`src/rtl/uart_ascii_accumulator_if.sv`:
```
// Byte-stream bundle between the UART RX/TX paths and the ASCII accumulator.
// rx_valid is a one-cycle strobe with no back-pressure; a TX byte transfers on any
// rising edge where tx_valid && tx_ready, and tx_valid/tx_data hold until then.
interface uart_ascii_accumulator_if;
   logic [7:0] rx_data;
   logic       rx_valid;
   logic [7:0] tx_data;
   logic       tx_valid;
   logic       tx_ready;

   modport master (
      output rx_data, rx_valid, tx_ready,
      input  tx_data, tx_valid
   );

   modport slave (
      input  rx_data, rx_valid, tx_ready,
      output tx_data, tx_valid
   );
endinterface

```
`src/rtl/uart_ascii_accumulator.sv`:
```
// ASCII hex-digit accumulator: decodes RX bytes into add/sub/reset commands and
// reports each new accumulator value over TX as uppercase hex, optionally CR-terminated.
module uart_ascii_accumulator #(
   parameter int ACC_W        = 8,
   parameter int SATURATE     = 0,
   parameter int ECHO_CR      = 1,
   parameter int ACCEPT_LOWER = 1
) (
   input  logic                      CLOCK_50,
   input  logic                      Reset_n,
   input  logic                      clr,
   uart_ascii_accumulator_if.slave   bus,
   output logic [ACC_W-1:0]          acc,
   output logic [3:0]                last_digit,
   output logic                      digit_stb,
   output logic                      ovf,
   output logic                      busy,
   output logic [1:0]                dbg_state
);

   localparam int NIB   = ACC_W / 4;
   localparam int IDX_W = (NIB > 1) ? $clog2(NIB) : 1;

   typedef enum logic [1:0] {S_IDLE = 2'd0, S_LOAD = 2'd1, S_SEND = 2'd2, S_CR = 2'd3} state_t;

   state_t             state_q, state_d;
   logic [ACC_W-1:0]   acc_q, acc_d;
   logic               ovf_q, ovf_d;
   logic               op_sub_q, op_sub_d;
   logic [3:0]         last_digit_q, last_digit_d;
   logic               digit_stb_q, digit_stb_d;
   logic               pending_q, pending_d;
   logic [ACC_W-1:0]   snap_q, snap_d;
   logic [IDX_W-1:0]   idx_q, idx_d;

   logic               is_digit, is_plus, is_minus, is_reset, req_now, hs;
   logic [3:0]         digit_val, tx_nib;
   logic [ACC_W:0]     sum_ext;

   // Command decode; clr masks the byte entirely.
   always_comb begin
      is_digit  = 1'b0;
      is_plus   = 1'b0;
      is_minus  = 1'b0;
      is_reset  = 1'b0;
      digit_val = 4'd0;
      if (bus.rx_valid && !clr) begin
         if (bus.rx_data >= 8'h30 && bus.rx_data <= 8'h39) begin
            is_digit  = 1'b1;
            digit_val = bus.rx_data[3:0];
         end else if (bus.rx_data >= 8'h41 && bus.rx_data <= 8'h46) begin
            is_digit  = 1'b1;
            digit_val = bus.rx_data[3:0] + 4'd9;
         end else if (ACCEPT_LOWER != 0 && bus.rx_data >= 8'h61 && bus.rx_data <= 8'h66) begin
            is_digit  = 1'b1;
            digit_val = bus.rx_data[3:0] + 4'd9;
         end else if (bus.rx_data == 8'h2B) begin
            is_plus = 1'b1;
         end else if (bus.rx_data == 8'h2D) begin
            is_minus = 1'b1;
         end else if (bus.rx_data == 8'h52 || bus.rx_data == 8'h72) begin
            is_reset = 1'b1;
         end
      end
   end

   assign req_now = is_digit || is_reset;
   assign sum_ext = op_sub_q ? ({1'b0, acc_q} - {{(ACC_W-3){1'b0}}, digit_val})
                             : ({1'b0, acc_q} + {{(ACC_W-3){1'b0}}, digit_val});

   // sum_ext[ACC_W] is the carry on add and the borrow on sub.
   always_comb begin
      acc_d        = acc_q;
      ovf_d        = ovf_q;
      op_sub_d     = op_sub_q;
      last_digit_d = last_digit_q;
      digit_stb_d  = 1'b0;
      if (clr) begin
         acc_d    = '0;
         ovf_d    = 1'b0;
         op_sub_d = 1'b0;
      end else if (is_digit) begin
         digit_stb_d  = 1'b1;
         last_digit_d = digit_val;
         acc_d        = sum_ext[ACC_W-1:0];
         if (sum_ext[ACC_W]) begin
            ovf_d = 1'b1;
            if (SATURATE != 0) acc_d = op_sub_q ? '0 : '1;
         end
      end else if (is_reset) begin
         acc_d = '0;
         ovf_d = 1'b0;
      end else if (is_plus) begin
         op_sub_d = 1'b0;
      end else if (is_minus) begin
         op_sub_d = 1'b1;
      end
   end

   // A request arriving in LOAD or later postdates the snapshot, so it must stay pending.
   always_comb begin
      if (clr)                              pending_d = 1'b0;
      else if (req_now && state_q != S_IDLE) pending_d = 1'b1;
      else if (state_q == S_LOAD)           pending_d = 1'b0;
      else                                  pending_d = pending_q;
   end

   assign hs = (state_q == S_SEND || state_q == S_CR) && bus.tx_ready;

   always_comb begin
      snap_d = snap_q;
      idx_d  = idx_q;
      if (state_q == S_LOAD) begin
         snap_d = acc_q;
         idx_d  = IDX_W'(NIB - 1);
      end else if (state_q == S_SEND && hs) begin
         snap_d = snap_q << 4;
         if (idx_q != '0) idx_d = idx_q - 1'b1;
      end
   end

   always_ff @(posedge CLOCK_50 or negedge Reset_n) begin
      if (!Reset_n) begin
         acc_q        <= '0;
         ovf_q        <= 1'b0;
         op_sub_q     <= 1'b0;
         last_digit_q <= 4'd0;
         digit_stb_q  <= 1'b0;
         pending_q    <= 1'b0;
         snap_q       <= '0;
         idx_q        <= '0;
      end else begin
         acc_q        <= acc_d;
         ovf_q        <= ovf_d;
         op_sub_q     <= op_sub_d;
         last_digit_q <= last_digit_d;
         digit_stb_q  <= digit_stb_d;
         pending_q    <= pending_d;
         snap_q       <= snap_d;
         idx_q        <= idx_d;
      end
   end

   always_ff @(posedge CLOCK_50 or negedge Reset_n) begin
      if (!Reset_n) state_q <= S_IDLE;
      else          state_q <= state_d;
   end

   always_comb begin
      state_d = state_q;
      case (state_q)
         S_IDLE: if (req_now || (pending_q && !clr)) state_d = S_LOAD;
         S_LOAD: state_d = S_SEND;
         S_SEND: if (hs && idx_q == '0) state_d = (ECHO_CR != 0) ? S_CR : S_IDLE;
         S_CR:   if (hs) state_d = S_IDLE;
         default: state_d = S_IDLE;
      endcase
   end

   assign tx_nib = snap_q[ACC_W-1 -: 4];

   always_comb begin
      bus.tx_valid = 1'b0;
      bus.tx_data  = 8'h00;
      case (state_q)
         S_SEND: begin
            bus.tx_valid = 1'b1;
            bus.tx_data  = (tx_nib < 4'd10) ? {4'h3, tx_nib} : (8'h37 + {4'h0, tx_nib});
         end
         S_CR: begin
            bus.tx_valid = 1'b1;
            bus.tx_data  = 8'h0D;
         end
         default: begin
            bus.tx_valid = 1'b0;
            bus.tx_data  = 8'h00;
         end
      endcase
   end

   assign acc        = acc_q;
   assign ovf        = ovf_q;
   assign last_digit = last_digit_q;
   assign digit_stb  = digit_stb_q;
   assign busy       = (state_q != S_IDLE);
   assign dbg_state  = state_q;

endmodule

```
`src/flat_wrapper.sv`:
```
// flat-port wrapper written by rule: the top's interface ports become plain ports
module uart_ascii_accumulator_flat 
#(
   parameter int ACC_W        = 8,
   parameter int SATURATE     = 0,
   parameter int ECHO_CR      = 1,
   parameter int ACCEPT_LOWER = 1
)
  (CLOCK_50, Reset_n, clr, acc, last_digit, digit_stb, ovf, busy, dbg_state, bus_rx_data, bus_rx_valid, bus_tx_ready, bus_tx_data, bus_tx_valid);
  uart_ascii_accumulator_if bus_i ();
  input  logic CLOCK_50;
  input  logic Reset_n;
  input  logic clr;
  output logic [ACC_W-1:0] acc;
  output logic [3:0] last_digit;
  output logic digit_stb;
  output logic ovf;
  output logic busy;
  output logic [1:0] dbg_state;
  input wire logic [$bits(bus_i.rx_data)-1:0] bus_rx_data;
  input wire logic [$bits(bus_i.rx_valid)-1:0] bus_rx_valid;
  input wire logic [$bits(bus_i.tx_ready)-1:0] bus_tx_ready;
  output wire logic [$bits(bus_i.tx_data)-1:0] bus_tx_data;
  output wire logic [$bits(bus_i.tx_valid)-1:0] bus_tx_valid;
  assign bus_i.rx_data = bus_rx_data;
  assign bus_i.rx_valid = bus_rx_valid;
  assign bus_i.tx_ready = bus_tx_ready;
  assign bus_tx_data = bus_i.tx_data;
  assign bus_tx_valid = bus_i.tx_valid;
  uart_ascii_accumulator #(.ACC_W(ACC_W), .SATURATE(SATURATE), .ECHO_CR(ECHO_CR), .ACCEPT_LOWER(ACCEPT_LOWER)) u_core (.CLOCK_50(CLOCK_50), .Reset_n(Reset_n), .clr(clr), .bus(bus_i), .acc(acc), .last_digit(last_digit), .digit_stb(digit_stb), .ovf(ovf), .busy(busy), .dbg_state(dbg_state));
endmodule
```
`config.mk`:
```
export PLATFORM = ihp-sg13g2
export DESIGN_NAME = uart_ascii_accumulator_flat
export DESIGN_NICKNAME = d
export VERILOG_FILES = /design/src/rtl/uart_ascii_accumulator_if.sv /design/src/rtl/uart_ascii_accumulator.sv /design/src/flat_wrapper.sv
export SDC_FILE = /design/constraint.sdc
export NUM_CORES = 1
export LEC_CHECK = 0
export ABC_AREA = 1
export BUFFER_PORTS_ARGS = -buffer_cell sg13g2_buf_2
export CORE_UTILIZATION = 50
export DETAILED_ROUTE_END_ITERATION = 10
export GPL_TIMING_DRIVEN = 0
export PLACE_DENSITY = 0.82
export SKIP_CTS_REPAIR_TIMING = 1
export SLEW_MARGIN = 40
export SYNTH_ARGS = -nofsm -noshare
export SYNTH_HDL_FRONTEND = slang
export SYNTH_SLANG_ARGS = --single-unit
```
`constraint.sdc`:
```
create_clock -name CLOCK_50 -period 1.52 [get_ports CLOCK_50]
set_input_delay 0.152 -clock CLOCK_50 [delete_from_list [all_inputs] [get_ports CLOCK_50]]
set_output_delay 0.152 -clock CLOCK_50 [all_outputs]
set_load 0.03 [all_outputs]
```
==> results.toml, run 1 <==
[outcome]
status = "finished, violations left"
violations = "setup timing"

[route]
first_iter_violations = 125
drc_errors = 0
vias_per_cell = 5.67
via_count = 1802
dr.pass1.iters = 4
drt_wl_total_um = 6410
antenna_left = 0
routedWlPerCell_um = 20.2

[final_layout]
final_nets = 332
drive_gt1_frac = 0.239
utilization = 0.660
seqCellArea_um2 = 1320
layout.cells.non_filler = 318
synthToLayoutAreaGrowth_pct = 24.2
multi_input_area_um2 = 1620
diodes = 0
final_area_um2 = 3950
fill_cells = 307

[sta]
fin_ws_ns = -0.152
timing.final.crit_period_ns = 1.67
period_share = 1.10
fmax_mhz = 598
hold_viol_final = 0
drv_fanout = 0
rsz0062_at_grt = "true"
finalSetupViolations = 5
fin_tns_setup_ns = -0.561
max_slew_margin = 0.910
fin_skew_ns = 0.00355
worst_pin_slew_ns = 0.225
hold_ws_ns = 0.0896
drv_slew = 0

[floorplan]
start_util = 0.532
num_rows = 20
dieArea_um2 = 13200
tap_cells = 0
die_w_um = 115
die_h_um = 115
core_area_um2 = 5990
ios = 39

[critical_path]
critPathKind = "primary input to flop"
rrSetupSlack_ns = 0.14
arrival_ns = 1.76
crit_fanout = 4
endpoint_kind = "flop"
r2r_start = "u_core.op_sub_q"
cp.required_ns = 1.60
ff2ff_path_depth = 13
r2r-end = "u_core.acc[7]"
critPathLaunchType = "primary input"

[synth]
synth_cells = 246
ys_seq_elements = 27
ys_seq_area_frac = 0.416
syn_area_per_cell_um2 = 12.9
synth_area_um2 = 3180
yosys.cell_types.count = 25
synthesis.nets = 259
yosysWarnings = 1

[worst_hold_path]
min_from = "clr"
hold_class = "primary input to flop"
hold_depth = 2
worstHoldEndpoint = "u_core.op_sub_q"

[placement]
dp_hpwl_um = 4820
gp_congestion = 0.455
io_buffer_count = 37
pre_cts_slack_ns = -0.528
dp.cells = 290
dpl_cell_area_um2 = 3580

[clock_network]
clk_path_buf_depth = 2
numCtsBuffers = 5
clk_latency_ns = 0.19
clock-sinks = 27
cts.reportedPaths.clkPinSlew_ns = 0.05
ctsHtreeMaxLevel = 2
cts-root-buf = "buf_4"
cts_tree = "done"

[grt]
grt_pass1_vias = 1631
antenna_found_initial = 0
grt_overflow = 0
grt_first_pass_wirelength_um = 9810
grtUsageTotal = 0.0655
grt_start_max_net_pins = 9

[flow_run]
maxCapViolCount = 0

[power_and_ir_drop]
p_leak_nw = 151
p_per_area_nw_per_um2 = 580
finalPower_mw = 2.29
worst_ir_drop_vdd_mv = 3.74
-- flip-flops by register name, indices dropped and copies added (netlist names) --
name	cells
u_core.digit_stb	1
u_core.dbg_state	2
u_core.idx_q	1
u_core.last_digit	4
u_core.ovf	1
u_core.snap_q	8
u_core.op_sub_q	1
u_core.pending_q	1
u_core.acc	8
-- power breakdown --
group	internal (mW)	switching, mW
combinational	0.281	0.510
sequential	1.16	0.0694
clock	0.124	0.147
total	1.57	0.727
-- cell usage after synthesis (all sizes together) --
cell type   n  area, µm²
a21o        5       63.5
a21oi      14        138
a221oi      2       29.0
a22oi       1       10.8
buf         6       50.8
dfrbpq     27       1320
inv        39        225
nand2      47        374
nand2b      6       54.4
nand3      17        154
nand3b      2       25.4
nand4       3       32.7
nor2       27        196
nor2b       4       36.3
nor3        8       87.1
nor4        1       10.9
o21ai      29        263
tielo       1       7.26
xnor2       7        102
-- placed cells by master (no fill, tap or decap), types with 7 or more instances in the layout --
cell type / netlist / routed
nand3_1: 17 / 17
buf_4: 1 / 9
buf_1: 5 / 32
dfrbpq_1: 27 / 27
inv_1: 34 / 33
nand2_2: 9 / 12
nor2_1: 27 / 23
a21oi_1: 12 / 10
buf_2: 0 / 33
xnor2_1: 7 / 7
nand2_1: 38 / 35
o21ai_1: 29 / 29
-- critical path: stages --
cell and delay (ns):
buf_4 0.08, inv_8 0.02, nand2_2 0.05, nor3_2 0.12, nand2_2 0.10, a21oi_2 0.11
buf_8 0.10, nand2_2 0.07, nand3_1 0.09, nand2_1 0.06, nand2b_1 0.06, nand2_2 0.06
xnor2_1 0.15, nand2_2 0.09, nand3_1 0.09, nand4_1 0.17, nand2_1 0.06, nand2_1 0.06
nand3_1 0.04, nand2_1 0.04
-- final cells by class --
class / count / area share
plain buffers: 6 / 0.0128
repair buffers: 66 / 0.160
flip-flops and latches: 27 / 0.335
clock inverters: 1 / 0.00138
inverters: 39 / 0.0615
multi-input cells: 173 / 0.410
tie cells: 1 / 0.00184
clock buffers: 5 / 0.0184
-- worst max path at each step --
stage / endpoint / slack [ns] / from / cells past startpoint
CTS: u_core.ovf / -0.33 / bus_rx_data[7] / 19
global placement: u_core.ovf / -0.44 / bus_rx_data[7] / 20
detailed placement: u_core.ovf / -0.53 / bus_rx_data[7] / 19
global route: u_core.acc[7] / -0.27 / bus_rx_data[5] / 19
floorplan: u_core.ovf / -0.08 / bus_rx_data[6] / 17
finish: u_core.acc[7] / -0.15 / bus_rx_data[7] / 20
-- per-layer routing --
layer   wire [µm]  GRT usage  part of all wire
Metal4        155          0             0.024
Metal2       3770      0.178              0.59
Metal3       2490     0.0942              0.39
Metal5          0          0                 0
-- kinds of logic after synthesis --
group,count (synthesis),share of synthesized area
AOI/OAI and AO/OA,51,0.158
xor gates and xnor gates,7,0.0319
buffers and inverters,45,0.0867
DFF,27,0.416
other,1,0.00228
and+or+nand+nor,115,0.305
No activity file was read; power rests on OpenSTA's default activity.
==> inputs of run 2 (changes only) <==
- ABC_AREA: 1 -> default
- CORE_UTILIZATION: 50 -> 52
- PLACE_DENSITY: 0.82 -> 0.83
==> run 2 against run 1 <==
Effect of this change:
- the flow still finishes with violations (setup timing)
- core utilization grew 3.0 points
- setup slack lost 0.29 ns
- maximum frequency shrank 15%
- synthesized cell count grew 5.7%
- sequential cell count is the same
- via count grew 27%
- non-clock buffer count grew 18
- combinational power grew 18%
- critical path depth shrank 6
- largest cell class unchanged
- die area grew 6.9%
- highest routed layer is now Metal5
- clock-buffer cell count is the same
==> results.toml, run 2 <==
[synth]
synth.area.top_cells = "dfrbpq_1, o21ai_1, a21oi_1"
synth_top_cell_by_area = "dfrbpq_1"
synth.most_common_cell = "o21ai_1"
synthesis.nets = 273
yosys.cell_types.count = 36
synth_top_flop_cell = "dfrbpq_1"
synth_area_um2 = 3640
synth_cells = 260
yosysTopAreaCellShare = 0.363
syn_area_per_cell_um2 = 14.0
ys_top_cells_by_count = "o21ai_1, dfrbpq_1, nand2_1, a21oi_1, inv_1"
ys_seq_elements = 27
yosysWarnings = 1
ys_seq_area_frac = 0.363

[route]
drc_errors = 0
dr.pass1.iters = 4
routedWlPerCell_um = 24.8
vias_per_cell = 6.63
detailroute.wirelength.metal4_um = 638
drt_wl_total_um = 8520
drt-metal2-wl_um = 4450
via_count = 2281
antenna_left = 0
first_iter_violations = 177
dr_wl_metal3_um = 3420
highest_layer = "Metal5"

[clock_network]
numCtsBuffers = 5
clk_path_buf_depth = 2
cts-root-buf = "buf_4"
clock-sinks = 27
ctsHtreeMaxLevel = 2
cts_tree = "done"
cts.reportedPaths.clkPinSlew_ns = 0.05
clk_latency_ns = 0.19

[floorplan]
num_rows = 21
start_util = 0.552
tap_cells = 0
die_h_um = 119
ios = 39
die_w_um = 119
core_area_um2 = 6590
dieArea_um2 = 14100

[power_and_ir_drop]
p_per_area_nw_per_um2 = 559
worst_ir_drop_vdd_mv = 5.23
finalPower_mw = 2.54
power_frac_clock = 0.108
pwr-share-seq = 0.525
p_leak_nw = 159
p_switching_mw = 0.836
internal_power_mw = 1.71
power_frac_comb = 0.367
switching_share = 0.329

[final_layout]
utilization = 0.690
synthToLayoutAreaGrowth_pct = 25.0
fill_cells = 311
seqCellArea_um2 = 1320
drive_gt1_frac = 0.227
layout.cells.non_filler = 344
final_cell_mix = "buf_2, buf_1, o21ai_1"
diodes = 0
final_area_um2 = 4550
final_common_cell = "buf_2"
final_nets = 358
multi_input_area_um2 = 2140

[placement]
dpl_cell_area_um2 = 4080
gp_congestion = 0.466
dp_hpwl_um = 5780
dp.cells = 311
pre_cts_slack_ns = -0.801
io_buffer_count = 37

[sta]
worst_pin_slew_ns = 0.276
rsz0062_at_grt = "true"
max_slew_margin = 0.890
timing.final.crit_period_ns = 1.96
fin_tns_setup_ns = -2.60
fin_ws_ns = -0.443
drv_fanout = 0
period_share = 1.29
hold_viol_final = 0
hold_ws_ns = 0.204
fin_skew_ns = 0.00675
fmax_mhz = 509
finalSetupViolations = 7
drv_slew = 0

[worst_hold_path]
min_from = "clr"
worstHoldEndpoint = "u_core.op_sub_q"
hold_class = "primary input to flop"
hold_depth = 3

[critical_path]
critPathKind = "primary input to flop"
cp_slowest_cell = "or4_1"
crit_fanout = 8
arrival_ns = 2.02
r2r_start = "u_core.op_sub_q"
critPathLaunchType = "primary input"
endpoint_kind = "flop"
cp.required_ns = 1.58
r2r-end = "u_core.acc[6]"
crit_chain = "buf_16 > or2_2 > buf_8 > buf_16 > or4_1 > a221oi_1 > buf_1 > xnor2_1 > o21ai_1 > buf_2 > a21oi_2 > nor2_2 > mux2_1 > a22oi_1"
cp_common_cell = "buf_16"
ff2ff_path_depth = 14
rrSetupSlack_ns = -0.31
slowest_delay_ns = 0.22

[grt]
grt_start_max_net_pins = 9
grt_overflow = 0
antenna_found_initial = 0
grtUsageTotal = 0.0719
grt_first_pass_wirelength_um = 11800
grt_pass1_vias = 1958

[outcome]
status = "finished, violations left"
violations = "setup timing"

[flow_run]
maxCapViolCount = 0
-- run 2: changes by cell type after synthesis, moves of 5 or more --
cell	delta
nand3_1	-12
nor3_1	+8
nor2_1	-10
mux2_1	+8
nand2_1	-18
nand2_2	-9
a21oi_1	+7
a21o_1	+5
and2_1	+11
inv_1	-16
nor4_1	+8
-- run 2: worst max-delay path, delay by kind of cell --
kind                      cells  cell delay [ns]
buffers and inverters         5             0.49
AOI/OAI and AO/OA             4             0.52
and+or+nand+nor               3             0.51
muxes                         1             0.20
xor gates and xnor gates      1             0.14
-- run 2: routing by layer --
layer / vias up / GRT usage
Metal1: 1110 / -
Metal2: 1048 / 0.194
Metal3: 121 / 0.105
Metal4: 2 / 0
Metal5: - / 0
-- run 2: logic make-up (layout without fill, tap and decap cells) --
family | Yosys count | count (layout) | synth area share
muxes | 8 | 8 | 0.0399
buffers and inverters | 30 | 114 | 0.0663
and+or+nand+nor | 118 | 118 | 0.305
DFF | 27 | 27 | 0.363
AOI/OAI and AO/OA | 70 | 70 | 0.200
other | 1 | 1 | 0.00199
xor gates and xnor gates | 6 | 6 | 0.0239
-- run 2: layout make-up --
type | instances | area share
Clock inverter | 1 | 0.00120
Tie cell | 1 | 0.00159
Multi-Input combinational cell | 202 | 0.470
Timing Repair Buffer | 78 | 0.168
Buffer | 12 | 0.0315
Sequential cell | 27 | 0.291
Clock buffer | 5 | 0.0159
Inverter | 18 | 0.0215
-- run 2: worst max path at each step --
stage	cells after the start	slack (ns)	start	end
2_1_floorplan	10	-0.32	bus_rx_data[3]	u_core.ovf
3_3_place_gp	11	-0.63	bus_rx_data[3]	u_core.ovf
3_5_place_dp	12	-0.80	bus_rx_data[3]	u_core.ovf
4_1_cts	12	-0.61	bus_rx_data[3]	u_core.ovf
5_1_grt	14	-0.50	bus_rx_data[3]	u_core.acc[7]
6_report	14	-0.44	bus_rx_data[7]	u_core.ovf
-- run 2: power groups by stage --
stage                     clock network [mW]  logic [mW]  registers, mW
after CTS                              0.279       0.900           1.33
after global routing                   0.299        1.02           1.35
after global placement                     0       0.843           1.34
after detailed placement                   0       0.895           1.34
final                                  0.274       0.933           1.34
after floorplan                            0       0.532           1.39
==> inputs of run 3 (changes only) <==
- MAX_ROUTING_LAYER: default -> Metal4
==> run 3 against run 2 <==
Effect of this change:
- the run still ends with setup timing unresolved
- clock-buffer cell count unchanged
- design area did not move
- largest power group unchanged
- maximum frequency grew 0.93%
- critical path type unchanged
==> results.toml, run 3 (synthesis gave the netlist of run 2 again) <==
[outcome]
status = "finished, violations left"
violations = "setup timing"

[grt]
grt_overflow = 0
antenna_found_initial = 0
grt_first_pass_wirelength_um = 11800
grt_start_max_net_pins = 9
grt_pass1_vias = 1975
grtUsageTotal = 0.100

[clock_network]
clock-sinks = 27
numCtsBuffers = 5
cts-root-buf = "buf_4"
ctsHtreeMaxLevel = 2
clk_path_buf_depth = 2
clk_latency_ns = 0.19
cts.reportedPaths.clkPinSlew_ns = 0.05
cts_tree = "done"

[placement]
gp_congestion = 0.573
pre_cts_slack_ns = -0.801
dp_hpwl_um = 5780
dpl_cell_area_um2 = 4080
dp.cells = 311
io_buffer_count = 37

[critical_path]
arrival_ns = 2.00
critPathLaunchType = "primary input"
crit_fanout = 8
cp.required_ns = 1.58
startpoint = "bus_rx_data[7]"
cp_common_cell = "buf_16"
crit_family = "simple AND/OR/NAND/NOR gates"
cp_slowest_cell = "or4_1"
r2r_start = "u_core.op_sub_q"
crit_chain = "buf_16 > or2_2 > buf_8 > buf_16 > or4_1 > a221oi_1 > buf_1 > xnor2_1 > o21ai_1 > buf_2 > a21oi_2 > nor2_2 > mux2_1 > a22oi_1"
critPathKind = "primary input to flop"
slowest_delay_ns = 0.23
critPathBufInv = 5
endpoint_kind = "flop"

[sta]
finalSetupViolations = 7
drv_fanout = 0
fmax_mhz = 514
drv_slew = 0
fin_skew_ns = 0.00716
rsz0062_at_grt = "true"
timing.final.crit_period_ns = 1.94
hold_viol_final = 0
worst_pin_slew_ns = 0.268
fin_ws_ns = -0.425
period_share = 1.28
max_slew_margin = 0.893

[route]
dr.pass1.iters = 4
first_iter_violations = 179
via_count = 2299
routedWlPerCell_um = 24.8
vias_per_cell = 6.68
antenna_left = 0
drc_errors = 0
drt_wl_total_um = 8520

[floorplan]
start_util = 0.552
die_h_um = 119
dieArea_um2 = 14100
tap_cells = 0
num_rows = 21
die_w_um = 119
ios = 39
core_area_um2 = 6590

[final_layout]
final_area_um2 = 4550
synthToLayoutAreaGrowth_pct = 25.0
final_common_cell = "buf_2"
final_cell_mix = "buf_2, buf_1, o21ai_1"
drive_gt1_frac = 0.227
diodes = 0
final_nets = 358
layout.cells.non_filler = 344
fill_cells = 311

[power_and_ir_drop]
worst_ir_drop_vdd_mv = 5.22
p_per_area_nw_per_um2 = 557
p_leak_nw = 159

[worst_hold_path]
min_from = "clr"
hold_class = "primary input to flop"

[flow_run]
maxCapViolCount = 0
==> run 3: worst min-delay path, stage by stage <==
cell and delay, ns:
buf_2 0.07, inv_1 0.07, and2_1 0.08
==> run 3: layout make-up <==
cell class | instances | area, µm² | area share
buffer | 12 | 143 | 0.0315
clock buffer | 5 | 72.6 | 0.0159
clock inverter | 1 | 5.44 | 0.00120
inverter | 18 | 98.0 | 0.0215
multi-input combinational | 202 | 2140 | 0.470
sequential | 27 | 1320 | 0.291
tie | 1 | 7.26 | 0.00159
timing repair buffer | 78 | 764 | 0.168
==> run 3: path summary, 6_finish.rpt <==
check,to,slack [ns],depth (start not counted)
worst max-delay path,u_core.ovf,-0.42,14
worst min-delay path,u_core.op_sub_q,0.20,3
worst max register to register,u_core.acc[6],-0.32,14
worst min register to register,u_core.last_digit[2],0.31,1
max in group asynchronous,u_core.snap_q[2],0.63,4
min in group asynchronous,u_core.last_digit[3],0.31,2
==> run 3: stage by stage <==
stage          power [mW]  hold WS, ns  TNS [ns]   util
4_1_cts              2.51        0.197     -3.07  0.630
3_3_place_gp         2.18        0.298     -3.41  0.603
2_1_floorplan        1.92        0.249     -1.44      -
5_1_grt              2.67        0.208     -2.98  0.690
3_5_place_dp         2.24        0.301     -4.76  0.618
6_report             2.54        0.204     -2.48  0.690
==> run 3: power breakdown <==
group | internal, mW | total (mW) | switching (mW)
sequential | 1.21 | 1.33 | 0.122
clock | 0.124 | 0.274 | 0.150
combinational | 0.370 | 0.928 | 0.558
total | 1.71 | 2.54 | 0.830
==> run 3: metal layers <==
| metal | vias to the layer above | share of wire | GRT usage | routed length, µm |
|---|---|---|---|---|
| Metal1 | 1111 | - | - | - |
| Metal2 | 1045 | 0.50 | 0.194 | 4300 |
| Metal3 | 143 | 0.40 | 0.105 | 3440 |
| Metal4 | 0 | 0.091 | 0 | 779 |
| Metal5 | - | 0 | - | 0 |
